<file path="config.mk">
export PLATFORM = asap7
export DESIGN_NAME = text_loader_flat
export DESIGN_NICKNAME = d
export VERILOG_FILES = /design/src/rtl/text_loader_pkg.sv /design/src/rtl/text_loader_if.sv /design/src/rtl/text_loader.sv /design/src/flat_wrapper.sv
export SDC_FILE = /design/constraint.sdc
export NUM_CORES = 1
export LEC_CHECK = 0
export BUFFER_PORTS_ARGS = -buffer_cell BUFx4_ASAP7_75t_R
export CORE_ASPECT_RATIO = 0.6
export CORE_MARGIN = 1
export CORE_UTILIZATION = 30
export CORNER = BC
export CTS_CLUSTER_DIAMETER = 8
export CTS_CLUSTER_SIZE = 40
export DETAILED_ROUTE_END_ITERATION = 16
export GPL_ROUTABILITY_DRIVEN = 0
export SLEW_MARGIN = 20
export SYNTH_ARGS = -nofsm -noshare
export SYNTH_HDL_FRONTEND = slang
export SYNTH_SLANG_ARGS = --single-unit
</file>
<file path="constraint.sdc">
# times in ps, capacitances in fF
create_clock -name clock -period 490 [get_ports clock]
set_clock_uncertainty 5 [all_clocks]
set_input_delay 24.5 -clock clock [delete_from_list [all_inputs] [get_ports clock]]
set_output_delay 24.5 -clock clock [all_outputs]
set_load 2 [all_outputs]
</file>
<file path="src/rtl/text_loader_pkg.sv">
// Shared types and constants for the serial text-memory loader.
package text_loader_pkg;

  localparam int unsigned WORD_W = 32;
  localparam int unsigned BYTE_W = 8;
  localparam int unsigned BUF_W  = WORD_W - BYTE_W;
  localparam int unsigned LEN_W  = 16;

  // Frame byte order: length and data words are both little-endian
  localparam int unsigned LEN_LO_SHIFT = 0;
  localparam int unsigned LEN_HI_SHIFT = 8;

  typedef enum logic [2:0] {
    ST_LEN0,
    ST_LEN1,
    ST_DATA,
    ST_CSUM,
    ST_FLUSH,
    ST_DONE,
    ST_ERROR
  } state_e;

endpackage

</file>
<file path="src/rtl/text_loader_if.sv">
// Byte-stream input and text-memory write port bundled for the loader.
interface text_loader_if
  import text_loader_pkg::*;
#(
  parameter int unsigned ADDR_WIDTH = 14
) ();

  logic [BYTE_W-1:0]     in_data;
  logic                  in_valid;
  logic                  in_ready;
  logic [ADDR_WIDTH-1:0] mem_address;
  logic [WORD_W-1:0]     mem_data;
  logic                  mem_write;

  modport master (
    output in_data, in_valid,
    input  in_ready, mem_address, mem_data, mem_write
  );

  modport slave (
    input  in_data, in_valid,
    output in_ready, mem_address, mem_data, mem_write
  );

endinterface

</file>
<file path="src/rtl/text_loader.sv">
// Serial program loader: length-prefixed byte frame -> 32-bit text memory writes.
// Define TEXT_LOADER_CHECKSUM_EN to require a trailing mod-256 checksum byte.
module text_loader
  import text_loader_pkg::*;
#(
  parameter int unsigned ADDR_WIDTH = 14,
  parameter int unsigned BASE_ADDR  = 0
) (
  input  logic          clock,
  input  logic          reset_n,
  text_loader_if.slave  bus,
  output logic          cpu_hold,
  output logic          done,
  output logic          error
);

  localparam int unsigned DEPTH     = 1 << ADDR_WIDTH;
  localparam int unsigned MAX_WORDS = DEPTH - BASE_ADDR;
  localparam logic [ADDR_WIDTH-1:0] BASE = ADDR_WIDTH'(BASE_ADDR);

  state_e                  state_q, state_d;
  logic [1:0]              idx_q, idx_d;
  logic [LEN_W-1:0]        wcnt_q, wcnt_d;
  logic [ADDR_WIDTH-1:0]   addr_q, addr_d;
  logic [BYTE_W-1:0]       len_lo_q, len_lo_d;
  logic [BUF_W-1:0]        buf_q, buf_d;
  logic                    in_ready_q, in_ready_d;
  logic [ADDR_WIDTH-1:0]   mem_address_q, mem_address_d;
  logic [WORD_W-1:0]       mem_data_q, mem_data_d;
  logic                    mem_write_q, mem_write_d;
  logic                    cpu_hold_q, cpu_hold_d;
  logic                    done_q, done_d;
  logic                    error_q, error_d;
  logic                    accept;
  logic [LEN_W-1:0]        len_c;
`ifdef TEXT_LOADER_CHECKSUM_EN
  logic [BYTE_W-1:0]       sum_q, sum_d;
`endif

  assign accept = bus.in_valid && in_ready_q;
  assign len_c  = (LEN_W'(bus.in_data) << LEN_HI_SHIFT) | (LEN_W'(len_lo_q) << LEN_LO_SHIFT);

  // Next-state, datapath and registered-output decode
  always_comb begin
    state_d       = state_q;
    idx_d         = idx_q;
    wcnt_d        = wcnt_q;
    addr_d        = addr_q;
    len_lo_d      = len_lo_q;
    buf_d         = buf_q;
    mem_address_d = mem_address_q;
    mem_data_d    = mem_data_q;
    mem_write_d   = 1'b0;
`ifdef TEXT_LOADER_CHECKSUM_EN
    sum_d         = sum_q;
`endif

    unique case (state_q)
      ST_LEN0: if (accept) begin
        len_lo_d = bus.in_data;
        state_d  = ST_LEN1;
      end
      ST_LEN1: if (accept) begin
        if (len_c == '0 || 32'(len_c) > MAX_WORDS) begin
          state_d = ST_ERROR;
        end else begin
          state_d = ST_DATA;
          wcnt_d  = len_c;
          addr_d  = BASE;
          idx_d   = 2'd0;
`ifdef TEXT_LOADER_CHECKSUM_EN
          sum_d   = '0;
`endif
        end
      end
      ST_DATA: if (accept) begin
`ifdef TEXT_LOADER_CHECKSUM_EN
        sum_d = sum_q + bus.in_data;
`endif
        idx_d = idx_q + 2'd1;
        unique case (idx_q)
          2'd0: buf_d[7:0]   = bus.in_data;
          2'd1: buf_d[15:8]  = bus.in_data;
          2'd2: buf_d[23:16] = bus.in_data;
          default: begin
            mem_data_d    = {bus.in_data, buf_q};
            mem_address_d = addr_q;
            mem_write_d   = 1'b1;
            wcnt_d        = wcnt_q - LEN_W'(1);
            // Address stops on the last word so it never wraps past the top
            if (wcnt_q == LEN_W'(1)) begin
`ifdef TEXT_LOADER_CHECKSUM_EN
              state_d = ST_CSUM;
`else
              state_d = ST_FLUSH;
`endif
            end else begin
              addr_d = addr_q + ADDR_WIDTH'(1);
            end
          end
        endcase
      end
`ifdef TEXT_LOADER_CHECKSUM_EN
      ST_CSUM: if (accept) begin
        state_d = (bus.in_data == sum_q) ? ST_DONE : ST_ERROR;
      end
`endif
      ST_FLUSH: state_d = ST_DONE;
      ST_DONE:  state_d = ST_DONE;
      ST_ERROR: state_d = ST_ERROR;
      default:  state_d = ST_ERROR;
    endcase

    in_ready_d = (state_d == ST_LEN0) || (state_d == ST_LEN1) ||
                 (state_d == ST_DATA) || (state_d == ST_CSUM);
    done_d     = (state_d == ST_DONE);
    error_d    = (state_d == ST_ERROR);
    cpu_hold_d = (state_d != ST_DONE);
  end

  always_ff @(posedge clock or negedge reset_n) begin
    if (!reset_n) begin
      state_q       <= ST_LEN0;
      idx_q         <= '0;
      wcnt_q        <= '0;
      addr_q        <= BASE;
      len_lo_q      <= '0;
      buf_q         <= '0;
      in_ready_q    <= 1'b0;
      mem_address_q <= BASE;
      mem_data_q    <= '0;
      mem_write_q   <= 1'b0;
      cpu_hold_q    <= 1'b1;
      done_q        <= 1'b0;
      error_q       <= 1'b0;
    end else begin
      state_q       <= state_d;
      idx_q         <= idx_d;
      wcnt_q        <= wcnt_d;
      addr_q        <= addr_d;
      len_lo_q      <= len_lo_d;
      buf_q         <= buf_d;
      in_ready_q    <= in_ready_d;
      mem_address_q <= mem_address_d;
      mem_data_q    <= mem_data_d;
      mem_write_q   <= mem_write_d;
      cpu_hold_q    <= cpu_hold_d;
      done_q        <= done_d;
      error_q       <= error_d;
    end
  end

`ifdef TEXT_LOADER_CHECKSUM_EN
  always_ff @(posedge clock or negedge reset_n) begin
    if (!reset_n) sum_q <= '0;
    else          sum_q <= sum_d;
  end
`endif

  assign bus.in_ready    = in_ready_q;
  assign bus.mem_address = mem_address_q;
  assign bus.mem_data    = mem_data_q;
  assign bus.mem_write   = mem_write_q;
  assign cpu_hold        = cpu_hold_q;
  assign done            = done_q;
  assign error           = error_q;

endmodule

</file>
<file path="src/flat_wrapper.sv">
// flat-port wrapper written by rule: the top's interface ports become plain ports
module text_loader_flat import text_loader_pkg::*;
#(
  parameter int unsigned ADDR_WIDTH = 14,
  parameter int unsigned BASE_ADDR  = 0
)
  (clock, reset_n, cpu_hold, done, error, bus_in_data, bus_in_valid, bus_in_ready, bus_mem_address, bus_mem_data, bus_mem_write);
  text_loader_if #(.ADDR_WIDTH(ADDR_WIDTH)) bus_i ();
  input  logic clock;
  input  logic reset_n;
  output logic cpu_hold;
  output logic done;
  output logic error;
  input wire logic [$bits(bus_i.in_data)-1:0] bus_in_data;
  input wire logic [$bits(bus_i.in_valid)-1:0] bus_in_valid;
  output wire logic [$bits(bus_i.in_ready)-1:0] bus_in_ready;
  output wire logic [$bits(bus_i.mem_address)-1:0] bus_mem_address;
  output wire logic [$bits(bus_i.mem_data)-1:0] bus_mem_data;
  output wire logic [$bits(bus_i.mem_write)-1:0] bus_mem_write;
  assign bus_i.in_data = bus_in_data;
  assign bus_i.in_valid = bus_in_valid;
  assign bus_in_ready = bus_i.in_ready;
  assign bus_mem_address = bus_i.mem_address;
  assign bus_mem_data = bus_i.mem_data;
  assign bus_mem_write = bus_i.mem_write;
  text_loader #(.ADDR_WIDTH(ADDR_WIDTH), .BASE_ADDR(BASE_ADDR)) u_core (.clock(clock), .reset_n(reset_n), .bus(bus_i), .cpu_hold(cpu_hold), .done(done), .error(error));
endmodule
</file>
==> results.yml, run 1 <==
placed_design:
  io_buffers: 61
  dp.final_hpwl_um: 1260
cts:
  clk_pin_slew_ps: 10
  cts_tree: "done"
  postCtsResizedCells: 0
  cts.sinks: 118
  h-tree-depth: 4
  clock_latency_ps: 62
  cts_hold_buf: 22
  cts_root_buffer: "BUFx8"
  clock_path_buffers: 2
  cts_buffers: 17
  cts_setup_buffers: 0
worst_setup_path:
  crit_fanout: 40
  start_kind: "flop"
  arrival_ps: 371
  timing.rr.end: "u_core.bus.mem_data[11]"
  crit_type: "reg2reg"
  reg2reg_from: "u_core.state_q[2]"
  critPathRequiredTime_ps: 529
  reg2regPathDepth: 8
  critPathCaptureType: "flop"
  ff2ff_setup_slack_ps: 158
routing:
  post-route-drc-count: 0
  wl_m2_um: 854
  ant_nets: 0
  routedWlPerCell_um: 2.15
  drt_iter0_markers: 258
  drt_wl_total_um: 1890
  dr.pass1.iters: 4
  wl_m4_um: 229
  wl_m3_um: 771
  vias: 6207
  viasPerCell: 7.07
sta:
  finalSetupViolCount: 0
  fin_crit_sh_pct: 67.7
  min_period_ps: 332
  rsz0062_at_grt: "false"
  max_clock_freq_mhz: 3010
  tightest_slew_ps: 206
  hold_viol: 0
  max_slew_margin_pct: 35.7
  whs_ps: 3.27
  drv_slew: 0
  setup_tns_ps: 0
floorplan:
  dieWidth_um: 23.8
  fp.dieH_um: 15.1
  ios: 62
  row_count: 48
  start_util_pct: 30.3
  coreArea_um2: 282
  die_area_um2: 359
grt:
  grtUsageTotal_pct: 6.54
  grt.overflow.total: 0
  grt_pass1_vias: 5243
  grt_first_pass_wirelength_um: 2900
  grt_max_degree: 82
logic_synthesis:
  synth_area_leaders: "DFFASRHQNx1, AO21x1, OA21x2"
  syn_area_per_cell_um2: 0.147
  syn_area_um2: 85.5
  netlist.top_cell.by_area: "DFFASRHQNx1"
  synthCells: 581
  ys_seq_elements: 118
  ys_types: 35
  synth_top_area_share_pct: 52.3
  yosysSeqAreaShare_pct: 52.3
  ys_warn_count: 1
power_and_ir_drop:
  peakVddDrop_v: 0.00583
  p_int_w: 0.00121
  p_leak_nw: 56.6
  pwr-share-comb_pct: 29.7
  p_seq_share_pct: 36.1
  clkPwrFrac_pct: 34.3
  switching_power_w: 0.000485
  netSwitchingFraction_pct: 28.6
  power_density_mw_per_mm2: 16000
  p_total_w: 0.00169
final_layout:
  nFillCells: 1330
  layout_common_cells: "DFFASRHQNx1, TIEHIx1, INVx1"
  antennaDiodeCount: 0
  area_delta_synth_final_pct: 24.3
  drive_gt1_share_pct: 24.9
  layout.nets: 783
run:
  drv_cap: 0
worst_hold_path:
  hold_path_depth: 4
  hold_class: "in2reg"
  hold_start: "bus_in_data[1]"
  hold_end: "u_core.bus.mem_data[25]"
run_status:
  status: "completed"
## how the worst max path moves through the flow
stage	slack [ps]	cells after the start	endpoint	start
6_report	158	8	u_core.bus.mem_data[11]	u_core.state_q[2]
5_1_grt	142	8	u_core.bus.mem_data[11]	u_core.state_q[2]
4_1_cts	167	8	u_core.bus.mem_data[10]	u_core.state_q[2]
3_5_place_dp	168	8	u_core.bus.mem_data[10]	u_core.state_q[2]
3_3_place_gp	171	8	u_core.bus.mem_data[11]	u_core.state_q[2]
2_1_floorplan	258	6	u_core.addr_q[9]	u_core.len_lo_q[0]
## cell usage after synthesis
| library cell | n |
|---|---|
| AND2x2 | 15 |
| AND3x1 | 24 |
| AND4x1 | 11 |
| AND5x1 | 5 |
| AND5x2 | 1 |
| AO21x1 | 65 |
| AO221x1 | 7 |
| AO22x1 | 1 |
| AO32x1 | 8 |
| AOI211x1 | 2 |
| AOI21x1 | 16 |
| AOI221x1 | 1 |
| AOI22x1 | 3 |
| BUFx2 | 27 |
| BUFx3 | 1 |
| BUFx6f | 3 |
| DFFASRHQNx1 | 118 |
| INVx1 | 84 |
| INVx2 | 1 |
| NAND2x1 | 39 |
| NAND2x2 | 1 |
| NAND3x1 | 2 |
| NOR2x1 | 40 |
| NOR3x1 | 2 |
| OA211x2 | 3 |
| OA21x2 | 53 |
| OA31x2 | 1 |
| OAI21x1 | 4 |
| OAI22x1 | 6 |
| OR2x2 | 4 |
| OR3x1 | 22 |
| OR4x1 | 6 |
| OR5x1 | 3 |
| TIEHIx1 | 1 |
| XNOR2x2 | 1 |
## cells by family after synthesis
logic type	count (synthesis)	share of synthesized area [%]
buffers and inverters	116	7.29
AOI/OAI and AO/OA	170	21.0
xor gates and xnor gates	1	0.188
and+or+nand+nor	175	19.1
DFF	118	52.3
other	1	0.0512
## cell type report
| class | count | area, um2 | share of cell area, % |
|---|---|---|---|
| Sequential cell | 118 | 44.7 | 42.1 |
| Multi-Input combinational cell | 346 | 34.5 | 32.4 |
| Timing Repair Buffer | 86 | 8.09 | 7.62 |
| Clock buffer | 28 | 7.14 | 6.73 |
| Tie cell | 118 | 5.16 | 4.86 |
| Inverter | 85 | 3.73 | 3.52 |
| Tap cell | 96 | 2.80 | 2.64 |
| Clock inverter | 1 | 0.0729 | 0.0687 |
## per-stage QoR
| stage | std cells | instance area, um2 | util [%] | setup WS (ps) |
|---|---|---|---|---|
| after CTS | 878 | 106 | 37.6 | 167 |
| after detailed placement | 827 | 97.4 | 34.5 | 168 |
| after global routing | 878 | 106 | 37.6 | 142 |
| after global placement | 827 | 97.4 | 34.5 | 171 |
| final | 878 | 106 | 37.6 | 158 |
| after floorplan | 698 | 90.6 | - | 258 |
## layer usage
metal	vias up	global-route usage, %	share of wire (%)
M1	2227	-	-
M2	3503	18.2	45
M3	425	10.3	41
M4	52	2.55	12
M5	0	1.40	1.9
M6	0	0	0
M7	-	0	0
## power by group through the flow
stage               combinational [W]  sequential [W]  clock (W)
floorplan                    0.000337        0.000606          0
global placement             0.000499        0.000616          0
detailed placement           0.000500        0.000617          0
CTS                          0.000506        0.000611   0.000583
global route                 0.000528        0.000618   0.000601
finish                       0.000502        0.000611   0.000581
## critical path: stages, from the launching register on
cell and delay (ps):
DFFASRHQNx1 61, NAND2x1 23, NOR2x1 10, BUFx3 31, NAND2x2 31, INVx2 48, BUFx3 47, NAND2x1 16
OA21x2 17
## registers in the layout, summed over array words and instances (netlist names), 2 cells and up
register and flops:
u_core.addr_q 14, u_core.buf_q 24, u_core.bus.mem_address 14, u_core.bus.mem_data 32
u_core.idx_q 2, u_core.len_lo_q 8, u_core.state_q 3, u_core.wcnt_q 16
(Power assumes the default switching activity.)
==> inputs of run 2 (changes only) <==
- clock period: 490 -> 300 ps (I/O delays scaled with it)
==> results.yml, run 2 (same netlist as run 1, synthesis figures left out) <==
run_status:
  status: "complete, but fails checks"
  violations: "hold timing"
power_and_ir_drop:
  p_leak_nw: 57.0
  p_total_w: 0.00272
  power_density_mw_per_mm2: 25500
  p_seq_share_pct: 36.8
  netSwitchingFraction_pct: 28.9
  p_int_w: 0.00193
  clkPwrFrac_pct: 33.0
  switching_power_w: 0.000786
  pwr-share-comb_pct: 30.3
  peakVddDrop_v: 0.0108
sta:
  finalSetupViolCount: 0
  setup_tns_ps: 0
  fin_crit_sh_pct: 90.3
  min_period_ps: 271
  rsz0062_at_grt: "false"
  hold_viol: 3
  whs_ps: -1.03
  drv_slew: 0
  max_slew_margin_pct: 57.4
  tightest_slew_ps: 136
  final.setup.worst_slack_ps: 29.1
  max_clock_freq_mhz: 3690
cts:
  clk_pin_slew_ps: 9
  cts_buffers: 17
  h-tree-depth: 4
  cts_tree: "done"
  cts_root_buffer: "BUFx8"
  cts.sinks: 118
  clock_latency_ps: 61
  clock_path_buffers: 2
  postCtsResizedCells: 0
floorplan:
  ios: 62
  row_count: 48
  coreArea_um2: 282
  die_area_um2: 359
  dieWidth_um: 23.8
  start_util_pct: 30.3
  fp.dieH_um: 15.1
worst_setup_path:
  crit_type: "reg2reg"
  critPathRequiredTime_ps: 346
  arrival_ps: 317
  crit_fanout: 10
  critPathCaptureType: "flop"
  start_kind: "flop"
final_layout:
  drive_gt1_share_pct: 26.0
  nFillCells: 1357
  fin_cells: 889
  antennaDiodeCount: 0
  area_delta_synth_final_pct: 24.9
  layout.nets: 793
  multi_input_area_um2: 34.5
  seqCellArea_um2: 44.7
  largest_reg_flops: 32
  layout_common_cells: "DFFASRHQNx1, TIEHIx1, INVx1"
routing:
  viasPerCell: 7.04
  drt_wl_total_um: 1900
  drt_iter0_markers: 207
  post-route-drc-count: 0
  routedWlPerCell_um: 2.13
  vias: 6262
  ant_nets: 0
  dr.pass1.iters: 4
grt:
  use_m3_pct: 10.2
  grt_use_m4_pct: 2.47
  busiest_layer: "M2"
  grtUsagem2_pct: 18.4
  grt_pass1_vias: 5241
  grt.overflow.total: 0
  grt_max_degree: 59
  grt_first_pass_wirelength_um: 2940
  grtUsageTotal_pct: 6.65
placed_design:
  dpl.cell_count: 834
  dp.final_hpwl_um: 1300
  io_buffers: 61
  dp_slack_ps: 35.1
run:
  drv_cap: 0
worst_hold_path:
  hold_class: "in2async"
-- run 2: changes by cell type in the layout (fill, tap and decap cells not counted), sizes merged --
cell / change
BUF: +10
INV: +1
-- run 2: what timing repair did --
item | in CTS | in global routing
setup buffers | 0 | 0
hold buffers | 25 | 0
hold endpoints to repair | 81 | 0
-- run 2: power groups by stage --
stage / clock, W / sequential [W] / combinational, W
global placement: 0 / 0.00101 / 0.000815
global route: 0.000926 / 0.00101 / 0.000865
detailed placement: 0 / 0.00101 / 0.000818
floorplan: 0 / 0.000991 / 0.000551
finish: 0.000896 / 0.000998 / 0.000822
CTS: 0.000903 / 0.000999 / 0.000830
-- run 2: path summary, 6_finish.rpt --
| kind | from | end | slack, ps | depth (start not counted) |
|---|---|---|---|---|
| min | reset_n | u_core.addr_q[4] | -1 | 5 |
| max | u_core.len_lo_q[0] | u_core.wcnt_q[3] | 29 | 6 |
| max reg2reg | u_core.len_lo_q[0] | u_core.wcnt_q[3] | 29 | 6 |
| min reg2reg | u_core.wcnt_q[10] | u_core.wcnt_q[10] | 34 | 1 |
| min in group clock | bus_in_valid | u_core.idx_q[0] | -0.03 | 4 |
| max in group asynchronous | reset_n | u_core.cpu_hold | 211 | 5 |
-- run 2: final cells by class --
class                           count  share of cell area (%)
Timing Repair Buffer               96                    8.42
Inverter                           85                    3.50
Tap cell                           96                    2.62
Clock buffer                       28                    6.26
Tie cell                          118                    4.84
Sequential cell                   118                    41.9
Clock inverter                      2                   0.150
Multi-Input combinational cell    346                    32.3
-- run 2: critical path, stage by stage (launching register included) --
cell and delay [ps]:
DFFASRHQNx1 49, AND4x1 27, AND5x2 35, AOI221x1 28
OR4x1 62, OR2x2 27, AO32x1 21
-- run 2: through the flow --
stage,utilization [%],instance area (um2)
floorplan,-,90.6
global placement,34.8,98.0
detailed placement,34.8,98.0
CTS,37.8,107
global route,37.8,107
finish,37.8,107
-- run 2: metal layers --
| layer | vias to the layer above | part of all wire [%] | routed length, um |
|---|---|---|---|
| M5 | 0 | 2.6 | 50 |
| M1 | 2248 | - | - |
| M6 | 0 | 0 | 0 |
| M3 | 429 | 40 | 762 |
| M2 | 3520 | 46 | 866 |
| M7 | - | 0 | 0 |
| M4 | 65 | 11 | 216 |
==> inputs of run 3 (changes only) <==
- CTS_BUF_LIST: default -> BUFx8_ASAP7_75t_R
==> results.yml, run 3 (same netlist as run 1, synthesis figures left out) <==
cts:
  cts_buffers: 17
  cts_root_buffer: "BUFx8"
  clock_latency_ps: 51
  cts_tree: "done"
  h-tree-depth: 4
  clk_pin_slew_ps: 12
  cts.sinks: 118
  clock_path_buffers: 2
final_layout:
  layout.nets: 792
  nFillCells: 1380
  drive_gt1_share_pct: 25.1
  area_delta_synth_final_pct: 21.6
  largest_reg_flops: 32
  layout_common_cells: "DFFASRHQNx1, TIEHIx1, INVx1"
  antennaDiodeCount: 0
worst_setup_path:
  reg2regPathDepth: 6
  crit_type: "reg2reg"
  ff2ff_setup_slack_ps: 30
  critPathCaptureType: "flop"
  arrival_ps: 306
  reg2reg_from: "u_core.len_lo_q[0]"
  cp-startpoint: "u_core.len_lo_q[0]"
  timing.rr.end: "u_core.wcnt_q[3]"
  crit_fanout: 10
  start_kind: "flop"
  critPathRequiredTime_ps: 336
worst_hold_path:
  hold_class: "in2async"
routing:
  routedWlPerCell_um: 2.12
  drt_iter0_markers: 223
  dr.pass1.iters: 4
  vias: 6225
  viasPerCell: 7.01
  drt_wl_total_um: 1880
  post-route-drc-count: 0
  ant_nets: 0
floorplan:
  die_area_um2: 359
  ios: 62
  start_util_pct: 30.3
  coreArea_um2: 282
  row_count: 48
  dieWidth_um: 23.8
  fp.dieH_um: 15.1
run_status:
  status: "complete, but fails checks"
  violations: "hold timing"
sta:
  min_period_ps: 270
  setup_tns_ps: 0
  max_slew_margin_pct: 56.4
  finalSetupViolCount: 0
  whs_ps: -2.82
  hold_viol: 3
  fin_crit_sh_pct: 90.1
  tightest_slew_ps: 139
  final.setup.worst_slack_ps: 29.8
  drv_slew: 0
  rsz0062_at_grt: "false"
  max_clock_freq_mhz: 3700
grt:
  grtUsagem2_pct: 18.3
  grt_first_pass_wirelength_um: 2920
  grt_max_degree: 59
  grt_use_m4_pct: 2.43
  grtUsageTotal_pct: 6.57
  grt.overflow.total: 0
  busiest_layer: "M2"
  use_m3_pct: 10.3
  grt_pass1_vias: 5224
power_and_ir_drop:
  p_leak_nw: 53.8
  power_density_mw_per_mm2: 22800
  peakVddDrop_v: 0.00804
run:
  drv_cap: 0
placed_design:
  dp_slack_ps: 35.1
  dp.final_hpwl_um: 1300
  io_buffers: 61
[run 3: worst max path at each step]
stage / end / slack, ps / depth (start not counted)
6_report: u_core.wcnt_q[3] / 30 / 6
5_1_grt: u_core.wcnt_q[3] / 21 / 6
3_5_place_dp: u_core.wcnt_q[3] / 35 / 6
4_1_cts: u_core.wcnt_q[3] / 33 / 6
2_1_floorplan: u_core.addr_q[9] / 68 / 6
3_3_place_gp: u_core.wcnt_q[3] / 35 / 6
[run 3: critical path, cell delays in order, from the launching register on]
cell and delay [ps]:
DFFASRHQNx1 50, AND4x1 27, AND5x2 35, AOI221x1 28, OR4x1 63, OR2x2 27
AO32x1 21
[run 3: per-stage QoR]
stage	util, %	cells	power [W]	cell area [um2]
2_1_floorplan	-	698	0.00154	90.6
3_3_place_gp	34.8	834	0.00182	98.0
3_5_place_dp	34.8	834	0.00183	98.0
4_1_cts	36.9	888	0.00238	104
5_1_grt	36.9	888	0.00245	104
6_report	36.9	888	0.00237	104
[run 3: layout make-up]
| type | instances | area [um2] | area share, % |
|---|---|---|---|
| well taps | 96 | 2.80 | 2.69 |
| repair buffers | 95 | 8.91 | 8.57 |
| tie cells | 118 | 5.16 | 4.97 |
| clock buffers | 21 | 3.67 | 3.53 |
| flip-flops and latches | 118 | 44.7 | 43.0 |
| inverters | 85 | 3.73 | 3.59 |
| clock inverters | 9 | 0.481 | 0.463 |
| multi-input cells | 346 | 34.5 | 33.1 |
[run 3: where the power goes]
group / internal, W / total (W) / switching [W]
clock: 0.000323 / 0.000549 / 0.000226
sequential: 0.000865 / 0.000996 / 0.000132
combinational: 0.000444 / 0.000821 / 0.000377
total: 0.00163 / 0.00237 / 0.000734
[run 3: routing by layer]
layer  wire length [um]  part of all wire [%]
M5                   43                   2.3
M2                  875                    47
M4                  189                    10
M6                    0                     0
M7                    0                     0
M3                  772                    41
[run 3: what timing repair did]
item | in CTS | in global routing
setup buffers | 0 | 0
hold buffers | 24 | 0
resized for setup | 0 | 0
hold endpoints to repair | 74 | 0
